--- config.mk ---
export PLATFORM = asap7
export DESIGN_NAME = tdc_readout_arbiter_flat
export DESIGN_NICKNAME = d
export VERILOG_FILES = /design/src/rtl/tdc_readout_arbiter_pkg.sv /design/src/rtl/tdc_readout_arbiter_if.sv /design/src/rtl/tdc_readout_arbiter_fwft_fifo.sv /design/src/rtl/tdc_readout_arbiter.sv /design/src/flat_wrapper.sv
export SDC_FILE = /design/constraint.sdc
export NUM_CORES = 1
export LEC_CHECK = 0
export ABC_AREA = 1
export BUFFER_PORTS_ARGS = -buffer_cell BUFx2_ASAP7_75t_R
export CAP_MARGIN = 10
export CELL_PAD_IN_SITES_DETAIL_PLACEMENT = 2
export CELL_PAD_IN_SITES_GLOBAL_PLACEMENT = 2
export CORE_ASPECT_RATIO = 1.4
export CORE_MARGIN = 2
export CORE_UTILIZATION = 30
export CORNER = BC
export DETAILED_ROUTE_END_ITERATION = 12
export GPL_ROUTABILITY_DRIVEN = 0
export MAX_ROUTING_LAYER = M5
export PLACE_DENSITY = 0.67
export SETUP_SLACK_MARGIN = 10.0
export SYNTH_ARGS = -nofsm -noshare
export SYNTH_HDL_FRONTEND = slang
export SYNTH_HIERARCHICAL = 1
export SYNTH_MINIMUM_KEEP_SIZE = 0
export SYNTH_SLANG_ARGS = --single-unit
--- constraint.sdc ---
# times in ps, capacitances in fF
create_clock -name BUS_CLK -period 640 [get_ports BUS_CLK]
set_clock_uncertainty 20 [all_clocks]
set_input_delay 64 -clock BUS_CLK [delete_from_list [all_inputs] [get_ports BUS_CLK]]
set_output_delay 64 -clock BUS_CLK [all_outputs]
set_load 1 [all_outputs]
--- src/rtl/tdc_readout_arbiter_pkg.sv ---
// Shared types and constants for the TDC readout arbiter slice.
package tdc_readout_arbiter_pkg;

  localparam int DATA_W = 32;

  typedef enum logic {
    ST_IDLE  = 1'b0,
    ST_SERVE = 1'b1
  } arb_state_t;

  function automatic int clog2(input int value);
    int r;
    r = 0;
    while ((1 << r) < value) r++;
    return r;
  endfunction

endpackage

--- src/rtl/tdc_readout_arbiter_if.sv ---
// Source-side FWFT ports of N TDCs plus the merged FWFT output port.
interface tdc_readout_arbiter_if
  import tdc_readout_arbiter_pkg::*;
#(
  parameter int N_SRC = 2
);
  logic [N_SRC-1:0]        SRC_ENABLE;
  logic [N_SRC-1:0]        SRC_FIFO_EMPTY;
  logic [DATA_W*N_SRC-1:0] SRC_FIFO_DATA;
  logic [N_SRC-1:0]        SRC_FIFO_READ;
  logic                    FIFO_READ;
  logic                    FIFO_EMPTY;
  logic [DATA_W-1:0]       FIFO_DATA;
  logic                    BUSY;
  logic [31:0]             WORD_CNT;

  modport slave (
    input  SRC_ENABLE, SRC_FIFO_EMPTY, SRC_FIFO_DATA, FIFO_READ,
    output SRC_FIFO_READ, FIFO_EMPTY, FIFO_DATA, BUSY, WORD_CNT
  );

  modport master (
    output SRC_ENABLE, SRC_FIFO_EMPTY, SRC_FIFO_DATA, FIFO_READ,
    input  SRC_FIFO_READ, FIFO_EMPTY, FIFO_DATA, BUSY, WORD_CNT
  );
endinterface

--- src/rtl/tdc_readout_arbiter_fwft_fifo.sv ---
// Small first-word-fall-through output buffer; a pushed word shows on head one clock later.
module readout_fwft_fifo
  import tdc_readout_arbiter_pkg::*;
#(
  parameter int DEPTH = 4,
  parameter int WIDTH = DATA_W,
  parameter int PTR_W = clog2(DEPTH)
) (
  input  logic             clk,
  input  logic             rst,
  input  logic             push,
  input  logic [WIDTH-1:0] push_data,
  input  logic             pop,
  output logic             empty,
  output logic [WIDTH-1:0] head,
  output logic [PTR_W:0]   count
);

  logic [WIDTH-1:0] mem [DEPTH];
  logic [PTR_W-1:0] wr_ptr;
  logic [PTR_W-1:0] rd_ptr;
  logic             pop_ok;

  assign empty  = (count == '0);
  assign pop_ok = pop & ~empty;
  // Head is forced to zero while empty so the port reads 0 out of reset.
  assign head   = empty ? '0 : mem[rd_ptr];

  always_ff @(posedge clk) begin
    if (push) mem[wr_ptr] <= push_data;
  end

  always_ff @(posedge clk) begin
    if (rst) begin
      wr_ptr <= '0;
      rd_ptr <= '0;
      count  <= '0;
    end else begin
      if (push)   wr_ptr <= wr_ptr + 1'b1;
      if (pop_ok) rd_ptr <= rd_ptr + 1'b1;
      case ({push, pop_ok})
        2'b10:   count <= count + 1'b1;
        2'b01:   count <= count - 1'b1;
        default: ;
      endcase
    end
  end

endmodule

--- src/rtl/tdc_readout_arbiter.sv ---
// Round-robin drain of N TDC FWFT FIFOs into one FWFT port, bounded bursts per grant.
//   state    | meaning
//   ST_IDLE  | bubble cycle: pick next enabled non-empty source after last_grant
//   ST_SERVE | pop granted source into buffer until burst limit, empty or disable
module tdc_readout_arbiter
  import tdc_readout_arbiter_pkg::*;
#(
  parameter int N_SRC     = 2,
  parameter int MAX_BURST = 8,
  parameter int DEPTH     = 4
) (
  input logic                  BUS_CLK,
  input logic                  BUS_RST,
  tdc_readout_arbiter_if.slave bus
);

  localparam int SEL_W   = (N_SRC > 1) ? clog2(N_SRC) : 1;
  localparam int BURST_W = clog2(MAX_BURST + 1);
  localparam int PTR_W   = clog2(DEPTH);
  localparam logic [PTR_W:0]     DEPTH_C = (PTR_W + 1)'(DEPTH);
  localparam logic [BURST_W-1:0] BURST_C = BURST_W'(MAX_BURST);

  arb_state_t         state, state_nxt;
  logic [SEL_W-1:0]   sel, sel_nxt;
  logic [SEL_W-1:0]   last_grant, last_grant_nxt;
  logic [BURST_W-1:0] burst_left, burst_left_nxt;
  logic [SEL_W-1:0]   found_idx;
  logic               found;
  logic               push;
  logic [DATA_W-1:0]  sel_data;
  logic [PTR_W:0]     fifo_count;
  logic               fifo_empty;

  assign sel_data = bus.SRC_FIFO_DATA[DATA_W*sel +: DATA_W];
  // Push gate uses the registered count, so a same-cycle pop never frees a slot early.
  assign push = (state == ST_SERVE) & ~BUS_RST & bus.SRC_ENABLE[sel]
              & ~bus.SRC_FIFO_EMPTY[sel] & (fifo_count < DEPTH_C);

  always_comb begin
    int idx;
    logic [SEL_W-1:0] cand;
    found     = 1'b0;
    found_idx = '0;
    idx       = 0;
    cand      = '0;
    for (int k = 1; k <= N_SRC; k++) begin
      idx = int'(last_grant) + k;
      if (idx >= N_SRC) idx = idx - N_SRC;
      cand = SEL_W'(idx);
      if (!found && bus.SRC_ENABLE[cand] && !bus.SRC_FIFO_EMPTY[cand]) begin
        found     = 1'b1;
        found_idx = cand;
      end
    end
  end

  always_comb begin
    state_nxt      = state;
    sel_nxt        = sel;
    last_grant_nxt = last_grant;
    burst_left_nxt = burst_left;
    case (state)
      ST_IDLE: begin
        if (found) begin
          state_nxt      = ST_SERVE;
          sel_nxt        = found_idx;
          last_grant_nxt = found_idx;
          burst_left_nxt = BURST_C;
        end
      end
      ST_SERVE: begin
        if (!bus.SRC_ENABLE[sel] || bus.SRC_FIFO_EMPTY[sel]) begin
          state_nxt = ST_IDLE;
        end else if (push) begin
          burst_left_nxt = burst_left - 1'b1;
          if (burst_left == BURST_W'(1)) state_nxt = ST_IDLE;
        end
      end
      default: state_nxt = ST_IDLE;
    endcase
  end

  always_comb begin
    bus.SRC_FIFO_READ      = '0;
    bus.SRC_FIFO_READ[sel] = push;
  end

  always_ff @(posedge BUS_CLK) begin
    if (BUS_RST) begin
      state        <= ST_IDLE;
      sel          <= '0;
      last_grant   <= SEL_W'(N_SRC - 1);
      burst_left   <= '0;
      bus.WORD_CNT <= '0;
    end else begin
      state      <= state_nxt;
      sel        <= sel_nxt;
      last_grant <= last_grant_nxt;
      burst_left <= burst_left_nxt;
      if (push) bus.WORD_CNT <= bus.WORD_CNT + 32'd1;
    end
  end

  readout_fwft_fifo #(
    .DEPTH (DEPTH),
    .WIDTH (DATA_W),
    .PTR_W (PTR_W)
  ) u_fifo (
    .clk       (BUS_CLK),
    .rst       (BUS_RST),
    .push      (push),
    .push_data (sel_data),
    .pop       (bus.FIFO_READ),
    .empty     (fifo_empty),
    .head      (bus.FIFO_DATA),
    .count     (fifo_count)
  );

  assign bus.FIFO_EMPTY = fifo_empty;
  assign bus.BUSY       = (state != ST_IDLE) | ~fifo_empty;

endmodule

--- src/flat_wrapper.sv ---
// flat-port wrapper written by rule: the top's interface ports become plain ports
module tdc_readout_arbiter_flat import tdc_readout_arbiter_pkg::*;
#(
  parameter int N_SRC     = 2,
  parameter int MAX_BURST = 8,
  parameter int DEPTH     = 4
)
  (BUS_CLK, BUS_RST, bus_SRC_ENABLE, bus_SRC_FIFO_EMPTY, bus_SRC_FIFO_DATA, bus_FIFO_READ, bus_SRC_FIFO_READ, bus_FIFO_EMPTY, bus_FIFO_DATA, bus_BUSY, bus_WORD_CNT);
  tdc_readout_arbiter_if #(.N_SRC(N_SRC)) bus_i ();
  input logic BUS_CLK;
  input logic BUS_RST;
  input wire logic [$bits(bus_i.SRC_ENABLE)-1:0] bus_SRC_ENABLE;
  input wire logic [$bits(bus_i.SRC_FIFO_EMPTY)-1:0] bus_SRC_FIFO_EMPTY;
  input wire logic [$bits(bus_i.SRC_FIFO_DATA)-1:0] bus_SRC_FIFO_DATA;
  input wire logic [$bits(bus_i.FIFO_READ)-1:0] bus_FIFO_READ;
  output wire logic [$bits(bus_i.SRC_FIFO_READ)-1:0] bus_SRC_FIFO_READ;
  output wire logic [$bits(bus_i.FIFO_EMPTY)-1:0] bus_FIFO_EMPTY;
  output wire logic [$bits(bus_i.FIFO_DATA)-1:0] bus_FIFO_DATA;
  output wire logic [$bits(bus_i.BUSY)-1:0] bus_BUSY;
  output wire logic [$bits(bus_i.WORD_CNT)-1:0] bus_WORD_CNT;
  assign bus_i.SRC_ENABLE = bus_SRC_ENABLE;
  assign bus_i.SRC_FIFO_EMPTY = bus_SRC_FIFO_EMPTY;
  assign bus_i.SRC_FIFO_DATA = bus_SRC_FIFO_DATA;
  assign bus_i.FIFO_READ = bus_FIFO_READ;
  assign bus_SRC_FIFO_READ = bus_i.SRC_FIFO_READ;
  assign bus_FIFO_EMPTY = bus_i.FIFO_EMPTY;
  assign bus_FIFO_DATA = bus_i.FIFO_DATA;
  assign bus_BUSY = bus_i.BUSY;
  assign bus_WORD_CNT = bus_i.WORD_CNT;
  tdc_readout_arbiter #(.N_SRC(N_SRC), .MAX_BURST(MAX_BURST), .DEPTH(DEPTH)) u_core (.BUS_CLK(BUS_CLK), .BUS_RST(BUS_RST), .bus(bus_i));
endmodule
**Yosys cells after proc, flatten, opt, wreduce, memory -nomap -nowiden**

Memory sizes are Yosys's and may differ from the RTL's. A register that Yosys moved wholly into a read port is not among the register bits.
Index checks and enable logic that the tools add are counted.

- Register bits after elaboration: 46
- Memory bits (writable): 128
- Bits of input ports: 71
- Memories: 1

- Add/subtract/negate cells: 10
- Order comparisons: 7
- Equal/unequal tests: 6
- Shift-type cells: 1
- Multiplexer cells: 35
- Bitwise operators: 11
- Reductions and logical operators: 13

Memories:

| name | depth | width | read ports | clocked after Yosys merged registers in | wr ports | RTL line | source |
|---|---|---|---|---|---|---|---|
| u_core.u_fifo.mem | 4 | 32 | 1 | 1 | 1 | tdc_readout_arbiter_fwft_fifo.sv:19 | `logic [WIDTH-1:0] mem [DEPTH];` |

Operator list:

| cell | count |
|---|---|
| $shiftx 64x7->32 | 1 |
| $add 32x1->32 const B | 1 |
| $mux 32 | 1 |
| $mux 1 | 25 |
| $mux 4 | 3 |
| $pmux 4 s2 | 1 |
| $lt 1x2->1 const B | 3 |
| $pmux 3 s2 | 1 |
| $and 1x1->1 | 5 |
| $add 2x1->2 const B | 2 |
| $eq 4x1->1 const B | 1 |
| $logic_and 1x1->1 | 4 |
| $logic_not 1->1 | 4 |
| $mux 2 | 2 |
| $ne 2x2->1 const B | 2 |
| $not 1->1 | 4 |
| $sub 4x1->4 const B | 1 |
| $add 1x2->3 const B | 1 |
| $add 3x1->3 const B | 1 |
| $ge 3x2->1 const B | 1 |
| $logic_not 3->1 | 1 |
| $lt 3x3->1 const B | 1 |
| $reduce_and 3->1 | 1 |
| $sub 3x1->3 const B | 1 |
| other kinds (14) | 15 |

**Logic depth before layout (Yosys ltp)**

Gate-level depths: netlist (run 1).

- Depth in word-level cells: 14
- Mapped depth: 13
- Mapped depth without buffers: 9

**Modules after synthesis**

Netlist (run 1), hierarchy kept.

By module, submodules not included:

| module | times used | cells an instance | area each (µm²) |
|---|---|---|---|
| readout_fwft_fifo | 1 | 651 | 88.092 |
| tdc_readout_arbiter | 1 | 429 | 47.939 |

**Worst setup path before layout (run 1)**

Ideal clock, no wire load.

- Path type: input to register
- From: input BUS_RST
- To: memory u_core/u_fifo/mem[3][10] (netlist name)
- Setup time: 15.0 ps
- Data arrival time: 248.3 ps
- Data required time: 605.0 ps
- Path slack: 356.6 ps
- Stages: 12
- Path buffers: 5
- Cell sequence: BUFx3 > NOR2x1 > INVx1 > NOR3x1 > BUFx6f > BUFx6f > INVx3 > NOR2x2 > NAND2x1 > BUFx6f > BUFx3 > OA21x2

- Cells in the longest elaborated chain, start to end: 7

RTL lines:

| what | RTL line | source |
|---|---|---|
| from (decl) | flat_wrapper.sv:11 | `input logic BUS_RST;` |
| $not 1->1 | tdc_readout_arbiter.sv:36 | `assign push = (state == ST_SERVE) & ~BUS_RST & bus.SRC_ENABLE[sel]` |
| $and 1x1->1 (2 in series) | tdc_readout_arbiter.sv:36 |  |
| $and 1x1->1 (2 in series) | tdc_readout_arbiter.sv:37 | `& ~bus.SRC_FIFO_EMPTY[sel] & (fifo_count < DEPTH_C);` |
| via u_core.push | tdc_readout_arbiter.sv:29 | `logic push;` |
| $mux 1 | tdc_readout_arbiter_fwft_fifo.sv:30 | `if (push) mem[wr_ptr] <= push_data;` |
| $mux 1 (not written as such) | tdc_readout_arbiter_fwft_fifo.sv:30 |  |
| to (decl) | tdc_readout_arbiter_fwft_fifo.sv:19 |  |

The timed path passes the listed nets, and every way through them passes these cells.

==> results of run 1 <==
-- placed cells by master (no fill, tap or decap) --
cell type	count
NAND2x1	186
DFFHQNx1	176
AO21x1	172
BUFx2	138
OA21x2	134
INVx1	71
NOR2x1	71
AND2x2	51
AOI21x1	47
OAI21x1	28
NOR2x2	22
BUFx16f	16
NOR3x1	16
NAND2x2	11
AND3x1	8
NAND3x1	7
BUFx3	7
INVx3	5
INVx5	4
INVx2	4
INVx6	3
BUFx12	3
CKINVDCx5p33	2
AOI211x1	2
XOR2x2	2
BUFx8	1
NAND3x2	1
AND3x2	1
AND2x4	1
OR2x2	1
AND4x1	1
OAI22x1	1
OR4x1	1
-- layout make-up --
class | instances | area share [%]
clock buffer | 20 | 3.91
tap | 184 | 3.49
clock inverter | 12 | 1.03
multi-input combinational | 764 | 49.0
sequential | 176 | 33.4
timing repair buffer | 145 | 6.94
inverter | 77 | 2.29
-- metrics by stage --
stage	hold slack, ps	power (uW)	util (%)
floorplan	23.2	828	-
global placement	24.1	952	32.8
detailed placement	24.3	954	32.8
CTS	11.8	1430	34.5
global route	14.0	1460	34.5
finish	12.5	1410	34.5
-- worst paths after layout --
kind | slack (ps) | depth (start not counted) | from | endpoint
worst min-delay path | 13 | 2 | BUS_RST | u_core/state
worst max register to register | 210 | 8 | u_core/sel | u_core/u_fifo/mem[0][7]
worst max-delay path | 157 | 6 | register | bus_FIFO_DATA[16]
worst min register to register | 25 | 2 | u_core/u_fifo/mem[3][23] | u_core/u_fifo/mem[3][23]
-- synth_stat cells --
master / count
BUFx3: 15
AND4x1: 1
AO21x1: 172
OA21x2: 134
OAI22x1: 1
INVx3: 1
OAI21x1: 28
NAND2x2: 10
INVx5: 1
OR4x1: 1
AND3x1: 8
DFFHQNx1: 176
INVx2: 3
AOI21x1: 47
XOR2x2: 2
NAND3x1: 7
NAND3x2: 1
NOR2x2: 22
AOI211x1: 2
NOR3x1: 16
BUFx2: 34
BUFx12f: 2
INVx1: 72
NAND2x1: 187
NOR2x1: 71
AND3x2: 1
AND2x4: 1
AND2x2: 51
BUFx4f: 2
OR2x2: 1
BUFx6f: 10
-- where the power goes --
| group | switching (uW) | leakage (uW) | internal, uW |
|---|---|---|---|
| Clock | 198 | 0.00698 | 284 |
| Sequential | 28.6 | 0.0243 | 484 |
| Combinational | 207 | 0.0651 | 212 |
-- flip-flops by register name, summed over array words and instances, names as in the netlist, named ones only --
signal                flops
u_core/sel                1
u_core/u_fifo/mem       128
u_core/burst_left         4
u_core/last_grant         1
u_core/u_fifo/count       3
u_core/u_fifo/rd_ptr      2
u_core/state              1
u_core/bus.WORD_CNT      32
u_core/u_fifo/wr_ptr      2
-- layer usage --
| layer | share of wire [%] | wire (um) | track usage (%) | up-vias |
|---|---|---|---|---|
| M3 | 48 | 1640 | 12.9 | 273 |
| M5 | 3.7 | 127 | 2.15 | 0 |
| M6 | 0 | 0 | - | 0 |
| M4 | 6.6 | 226 | 2.47 | 78 |
| M2 | 41 | 1410 | 13.8 | 5016 |
| M1 | - | - | - | 3736 |
| M7 | 0 | 0 | - | - |
-- critical path, cell delays in order (launching register included) --
cell and delay [ps]:
DFFHQNx1 36, BUFx3 41, INVx2 108, AO21x1 41, AO21x1 18, AOI21x1 11
BUFx2 21
-- cells by family (layout without fill, tap and decap cells) --
group	after synthesis	count (layout)	share of synthesized area (%)
AOI/OAI and AO/OA	384	384	27.9
and+or+nand+nor	378	378	27.1
xor gates and xnor gates	2	2	0.236
buffers and inverters	140	254	6.99
DFF	176	176	37.7
==> results.ini, run 1 <==
[timing]
layout_setup_ws_ps = 157
worst_slew_pin_slew_ps = 277
max_slew_margin_pct = 13.3
setup_viol = 0
post-route-min-period_ps = 483
timing.fmax_mhz = 2070
final_max_slew_viol_count = 0
period_share_pct = 75.5
grt_setup_unrepaired = false
fin_tns_setup_ps = 0
finalHoldViolCount = 0

[clocking]
cts_root_buf = BUFx8
cts.clk_slew.worst_paths_ps = 14
insertion_delay_ps = 63
postCtsSetupRepairBufs = 0
ctsHoldBuffers = 0
cts_resized = 0
cts_sinks = 176
cts_tree = built
h-tree-depth = 4
cts_made_buffers = 17
clock_path_buffers = 2

[detailed_routing]
finalWirelength_um = 3410
first_pass_iters = 4
drt_iter0_drc = 125
ant_nets = 0
vias_per_cell = 6.61
drc = 0
routedWlPerCell_um = 2.48
vias = 9103

[final_layout]
multi_input_area_um2 = 75.3
areaGrowthSynthToFinish_pct = 13.0
design_area_um2 = 154
final_cells = 1378
seq_area_um2 = 51.3
fillCellCount = 2567
drive_gt1_share_pct = 34.1
diodes = 0
nets = 1252

[critical_path]
crit_type = reg2out
cp-end-kind = output pin
startpoint_type = register
critPathRequiredTime_ps = 556
cp.arrival_ps = 399
crit_path_max_fanout = 65

[yosys]
synth-seq-cells = 176
netlist.area_leader.share_pct = 37.7
synthTopCellsByArea = DFFHQNx1 (38%), NAND2x1 (12%), AO21x1 (11%), OA21x2 (10%), NOR2x1 (4.6%)
yosysUniqueCellTypes = 31
syn_inst = 1080
synth_warnings = 34
seq_area_frac_synth_pct = 37.7
synth_top_cell_by_area = DFFHQNx1
syn_nets = 1151
avgSynthCellArea_um2 = 0.126
synth_area_um2 = 136

[grt]
overflow = 0
grt_pass1_vias = 9118
grt_start_max_net_pins = 66
grt_pass1_wl_um = 5170
track_usage_pct = 8.39

[placed_design]
numPortBuffers = 138
pre_cts_slack_ps = 217
dp_hpwl_um = 2390
placedInstanceArea_um2 = 146
dp.cells = 1346

[floorplan]
rows = 92
pin_count = 139
die_x_um = 22.0
initial_utilization_pct = 30.5
die_y_um = 29.2
core_um2 = 445
fp.dieArea_um2 = 642

[pwr]
power_leakage_uw = 0.0964
power_density_mw_per_mm2 = 9190
peakVddDrop_uv = 3220

[worst_hold_path]
min_path_type = in2reg

[outcome]
status = complete, no violations

[run]
drv_cap = 0

Note: power is estimated with default switching activity, not from simulation.
==> inputs of run 2 (changes only) <==
- clock period: 640 -> 495 ps (I/O delays scaled with it)
==> run 2 against run 1 <==
  * Die area unchanged
  * First-iteration DRC count decreased by 42%
  * Setup slack got worse by 57 ps
  * Non-clock buffer count increased by 5
  * Count of clock-buffer cells in the layout increased by 4
  * Via count increased by 0.12%
  * Core utilization increased by 0.22 points
  * Routed wire length increased by 1.0%
  * Sequential share of layout area decreased by 0.21 points
  * Sequential cell count unchanged
  * Critical path depth unchanged
  * Critical endpoint is now bus_FIFO_DATA[2]
  * Clock power increased by 41%
==> results.ini, run 2 (synthesized netlist as in run 1, its figures left out) <==
[outcome]
status = complete, no violations

[floorplan]
die_x_um = 22.0
rows = 92
fp.dieArea_um2 = 642
initial_utilization_pct = 30.5
pin_count = 139
core_um2 = 445
die_y_um = 29.2

[critical_path]
startpoint_type = register
cpMostUsedCell = AO21x1
r2r_slack_ps = 154
crit_family = buffers and inverters
cp_cell_sequence = BUFx3, INVx1, AO21x1, AO21x1, AOI21x1, BUFx2
r2r_cells = 8
r2r_end = u_core/u_fifo/mem[3][25]
crit_slowest_cell = INVx1
cp.arrival_ps = 325
worst-path-buf-inv = 3
cpPeakStageDelay_ps = 95
crit_type = reg2out
crit_path_max_fanout = 33
critPathRequiredTime_ps = 426
cp-end-kind = output pin
r2r-start = u_core/sel

[worst_hold_path]
min_path_type = in2reg
holdPathEnd = u_core/u_fifo/mem[2][30]
holdPathStages = 3
min-delay-start = bus_SRC_FIFO_DATA[62]

[timing]
setup_viol = 0
worst_slew_pin_slew_ps = 202
final_max_slew_viol_count = 0
finalHoldViolCount = 0
period_share_pct = 79.7
grt_setup_unrepaired = false
timing.fmax_mhz = 2530
layout_setup_ws_ps = 100
max_slew_margin_pct = 36.9
post-route-min-period_ps = 395
fin_tns_setup_ps = 0

[final_layout]
largest_reg_flops = 128
diodes = 0
nets = 1257
top_regs = u_core/u_fifo/mem: 128 flops, u_core/bus.WORD_CNT: 32 flops, u_core/burst_left: 4 flops
max_flop_register = u_core/u_fifo/mem
layout_common_cells = NAND2x1 (186), DFFHQNx1 (176), AO21x1 (172)
areaGrowthSynthToFinish_pct = 13.7
drive_gt1_share_pct = 34.3
final_common_cell = NAND2x1

[grt]
grt_pass1_wl_um = 5190
overflow = 0
track_usage_pct = 8.40
grt_pass1_vias = 9219
grt_start_max_net_pins = 65

[pwr]
peakVddDrop_uv = 3950
p_seq_share_pct = 35.4
power_density_mw_per_mm2 = 12100
power.internal_uw = 1330
p_sw_share_pct = 29.3
switching_power_uw = 549
power_leakage_uw = 0.0984
pwr-share-clk_pct = 36.4
combinationalPowerShare_pct = 28.2

[clocking]
postCtsSetupRepairBufs = 0
cts_tree = built
cts_resized = 0
ctsHoldBuffers = 1
cts_sinks = 176
h-tree-depth = 4
clock_path_buffers = 2
cts_root_buf = BUFx8
cts.clk_slew.worst_paths_ps = 11
insertion_delay_ps = 63
cts_made_buffers = 17

[run]
drv_cap = 0

[detailed_routing]
vias_per_cell = 6.59
drt_iter0_drc = 73
finalWirelength_um = 3450
first_pass_iters = 4
vias = 9114
ant_nets = 0
routedWlPerCell_um = 2.49
drc = 0

[placed_design]
pre_cts_slack_ps = 137
numPortBuffers = 138
dp_hpwl_um = 2440

==> run 2: final cells by class <==
type	instances	area, um^2
timing repair buffer	150	11.3
sequential	176	51.3
inverter	77	3.51
fill	2577	291
multi-input combinational	764	75.3
clock inverter	7	0.671
clock buffer	24	7.32
tap	184	5.37
==> run 2: power by group through the flow <==
| stage | Sequential (uW) | Combinational [uW] | Clock, uW |
|---|---|---|---|
| finish | 664 | 528 | 681 |
| global route | 667 | 563 | 705 |
| CTS | 665 | 541 | 691 |
| detailed placement | 682 | 539 | 0 |
| global placement | 682 | 537 | 0 |
| floorplan | 677 | 393 | 0 |
==> run 2: how the worst max path moves through the flow <==
stage	start	to	cells after the start
after floorplan	BUS_RST	u_core/u_fifo/mem[3][10]	12
after global placement	BUS_RST	u_core/u_fifo/mem[1][7]	9
after detailed placement	BUS_RST	u_core/u_fifo/mem[1][6]	9
after CTS	register	bus_FIFO_DATA[26]	6
after global routing	register	bus_FIFO_DATA[2]	6
final	register	bus_FIFO_DATA[2]	6
==> run 2: through the flow <==
stage	std cells	hold WS (ps)	utilization, %	area [um^2]	power (uW)
finish	1382	2.87	34.7	155	1870
global route	1382	2.08	34.7	155	1940
CTS	1382	0.357	34.7	155	1900
detailed placement	1350	24.3	32.9	147	1220
global placement	1350	24.1	32.9	147	1220
floorplan	1080	23.2	-	136	1070
==> run 2: per-layer routing <==
metal | global-route usage (%) | vias up | routed length (um)
M7 | - | - | 0
M6 | - | 0 | 0
M5 | 1.94 | 0 | 105
M4 | 2.09 | 79 | 190
M3 | 13.6 | 249 | 1710
M2 | 13.6 | 5041 | 1440
M1 | - | 3745 | -
==> run 2: worst register-to-register path: cells and delay by family (launching register included) <==
family	cells	stage delay, ps
AOI/OAI and AO/OA	2	91
and+or+nand+nor	3	73
buffers and inverters	3	84
DFF	1	63
==> inputs of run 3 (changes only) <==
- clock period: 495 -> 410 ps (I/O delays scaled with it)
==> run 3 against run 2 <==
  * Cell count increased by 2.9%
  * Sequential share of layout area decreased by 0.96 points
  * Worst hold slack got worse by 1.4 ps
  * Sequential power increased by 20%
  * Setup slack got worse by 25 ps
  * Cell area increased by 3.0%
  * Clock power increased by 25%
  * Register-to-register slack got worse by 27 ps
  * First-iteration DRC count increased by 88%
  * Sequential cell count unchanged
  * Core utilization increased by 1.0 points
  * Critical endpoint is now bus_FIFO_DATA[16]
  * Largest cell class unchanged
  * Largest power group unchanged
==> results.ini, run 3 (synthesized netlist as in run 1, its figures left out) <==
[outcome]
status = complete, no violations

[grt]
overflow = 0
grt_pass1_wl_um = 5250
grt_start_max_net_pins = 65
grt_pass1_vias = 9581
track_usage_pct = 8.43

[detailed_routing]
wl_m2_um = 1400
wl_m4_um = 189
vias_per_cell = 6.52
first_pass_iters = 4
routedWlPerCell_um = 2.42
vias = 9271
wl_m3_um = 1770
ant_nets = 0
drt_iter0_drc = 137
drc = 0
finalWirelength_um = 3440

[final_layout]
fillCellCount = 2620
drive_gt1_share_pct = 36.4
final_cells = 1422
multi_input_area_um2 = 75.3
nets = 1296
final_common_cell = NAND2x1
seq_area_um2 = 51.3
top_regs = u_core/u_fifo/mem: 128 flops, u_core/bus.WORD_CNT: 32 flops, u_core/burst_left: 4 flops
areaGrowthSynthToFinish_pct = 17.1
max_flop_register = u_core/u_fifo/mem
layout_common_cells = NAND2x1 (186), DFFHQNx1 (176), BUFx2 (172), AO21x1 (172), OA21x2 (134)
diodes = 0
largest_reg_flops = 128

[worst_hold_path]
min_path_type = in2reg
holdPathStages = 3

[critical_path]
crit_type = reg2out
cp-end-kind = output pin
cp.arrival_ps = 274
r2r_slack_ps = 127
critPathRequiredTime_ps = 349
crit_path_max_fanout = 64
startpoint_type = register
r2r_cells = 8

[clocking]
insertion_delay_ps = 64
cts_made_buffers = 17
postCtsSetupRepairBufs = 0
clock_path_buffers = 2
h-tree-depth = 4
cts_sinks = 176
cts.clk_slew.worst_paths_ps = 12
cts_root_buf = BUFx8
cts_tree = built

[timing]
finalHoldViolCount = 0
post-route-min-period_ps = 335
setup_viol = 0
worst_slew_pin_slew_ps = 202
fin_tns_setup_ps = 0
final_max_slew_viol_count = 0
max_slew_margin_pct = 36.8
timing.fmax_mhz = 2990
period_share_pct = 81.7
grt_setup_unrepaired = false

[floorplan]
rows = 92
die_y_um = 29.2
initial_utilization_pct = 30.5
core_um2 = 445
pin_count = 139
fp.dieArea_um2 = 642
die_x_um = 22.0

[placed_design]
numPortBuffers = 138
dp.cells = 1356
dp_hpwl_um = 2470

[pwr]
power_density_mw_per_mm2 = 14400
peakVddDrop_uv = 4800
power_leakage_uw = 0.101

[run]
drv_cap = 0

==> run 3: per-stage QoR <==
step / setup slack, ps / hold slack (ps) / utilization, % / power (uW) / instance area, um^2
global placement: 90.5 / 24.2 / 33.1 / 1460 / 147
CTS: 78.7 / 1.83 / 35.8 / 2310 / 159
floorplan: 150 / 15.7 / - / 1290 / 136
detailed placement: 90.2 / 24.5 / 33.1 / 1470 / 147
global route: 63.9 / 3.25 / 35.8 / 2360 / 159
finish: 75.1 / 1.47 / 35.8 / 2290 / 159
==> run 3: critical path, stage by stage (launching register included) <==
cell	delay [ps]
DFFHQNx1	41
INVx2	56
AO21x1	39
AO21x1	18
AOI21x1	10
BUFx2	18
==> run 3: report_power, final <==
part	internal (uW)	switching (uW)	leakage [uW]
Clock	518	334	0.00818
Combinational	318	319	0.0688
Sequential	754	46.0	0.0243
==> run 3: final cells by class <==
class	instances	area share [%]
timing repair buffer	189	9.02
clock inverter	11	1.67
tap	184	3.37
inverter	77	2.21
multi-input combinational	764	47.2
sequential	176	32.2
clock buffer	21	4.30
==> run 3: final timing paths <==
kind / startpoint / end
setup / recovery: register / bus_FIFO_DATA[16]
hold / removal: BUS_RST / u_core/bus.WORD_CNT[16]
setup reg to reg: u_core/sel / u_core/u_fifo/mem[1][4]
hold reg to reg: u_core/u_fifo/rd_ptr[1] / register
==> run 3: metal layers <==
layer	vias to the layer above	part of all wire [%]	global-route usage [%]
M7	-	0	-
M1	3824	-	-
M3	233	51	14.1
M5	0	2.6	1.53
M4	70	5.5	2.22
M6	0	0	-
M2	5144	41	13.4
==> run 3: repair_timing <==
action | in CTS | in global routing
endpoints found under the hold margin | 140 | 0
resized for setup | 0 | 0
hold buffers | 34 | 0
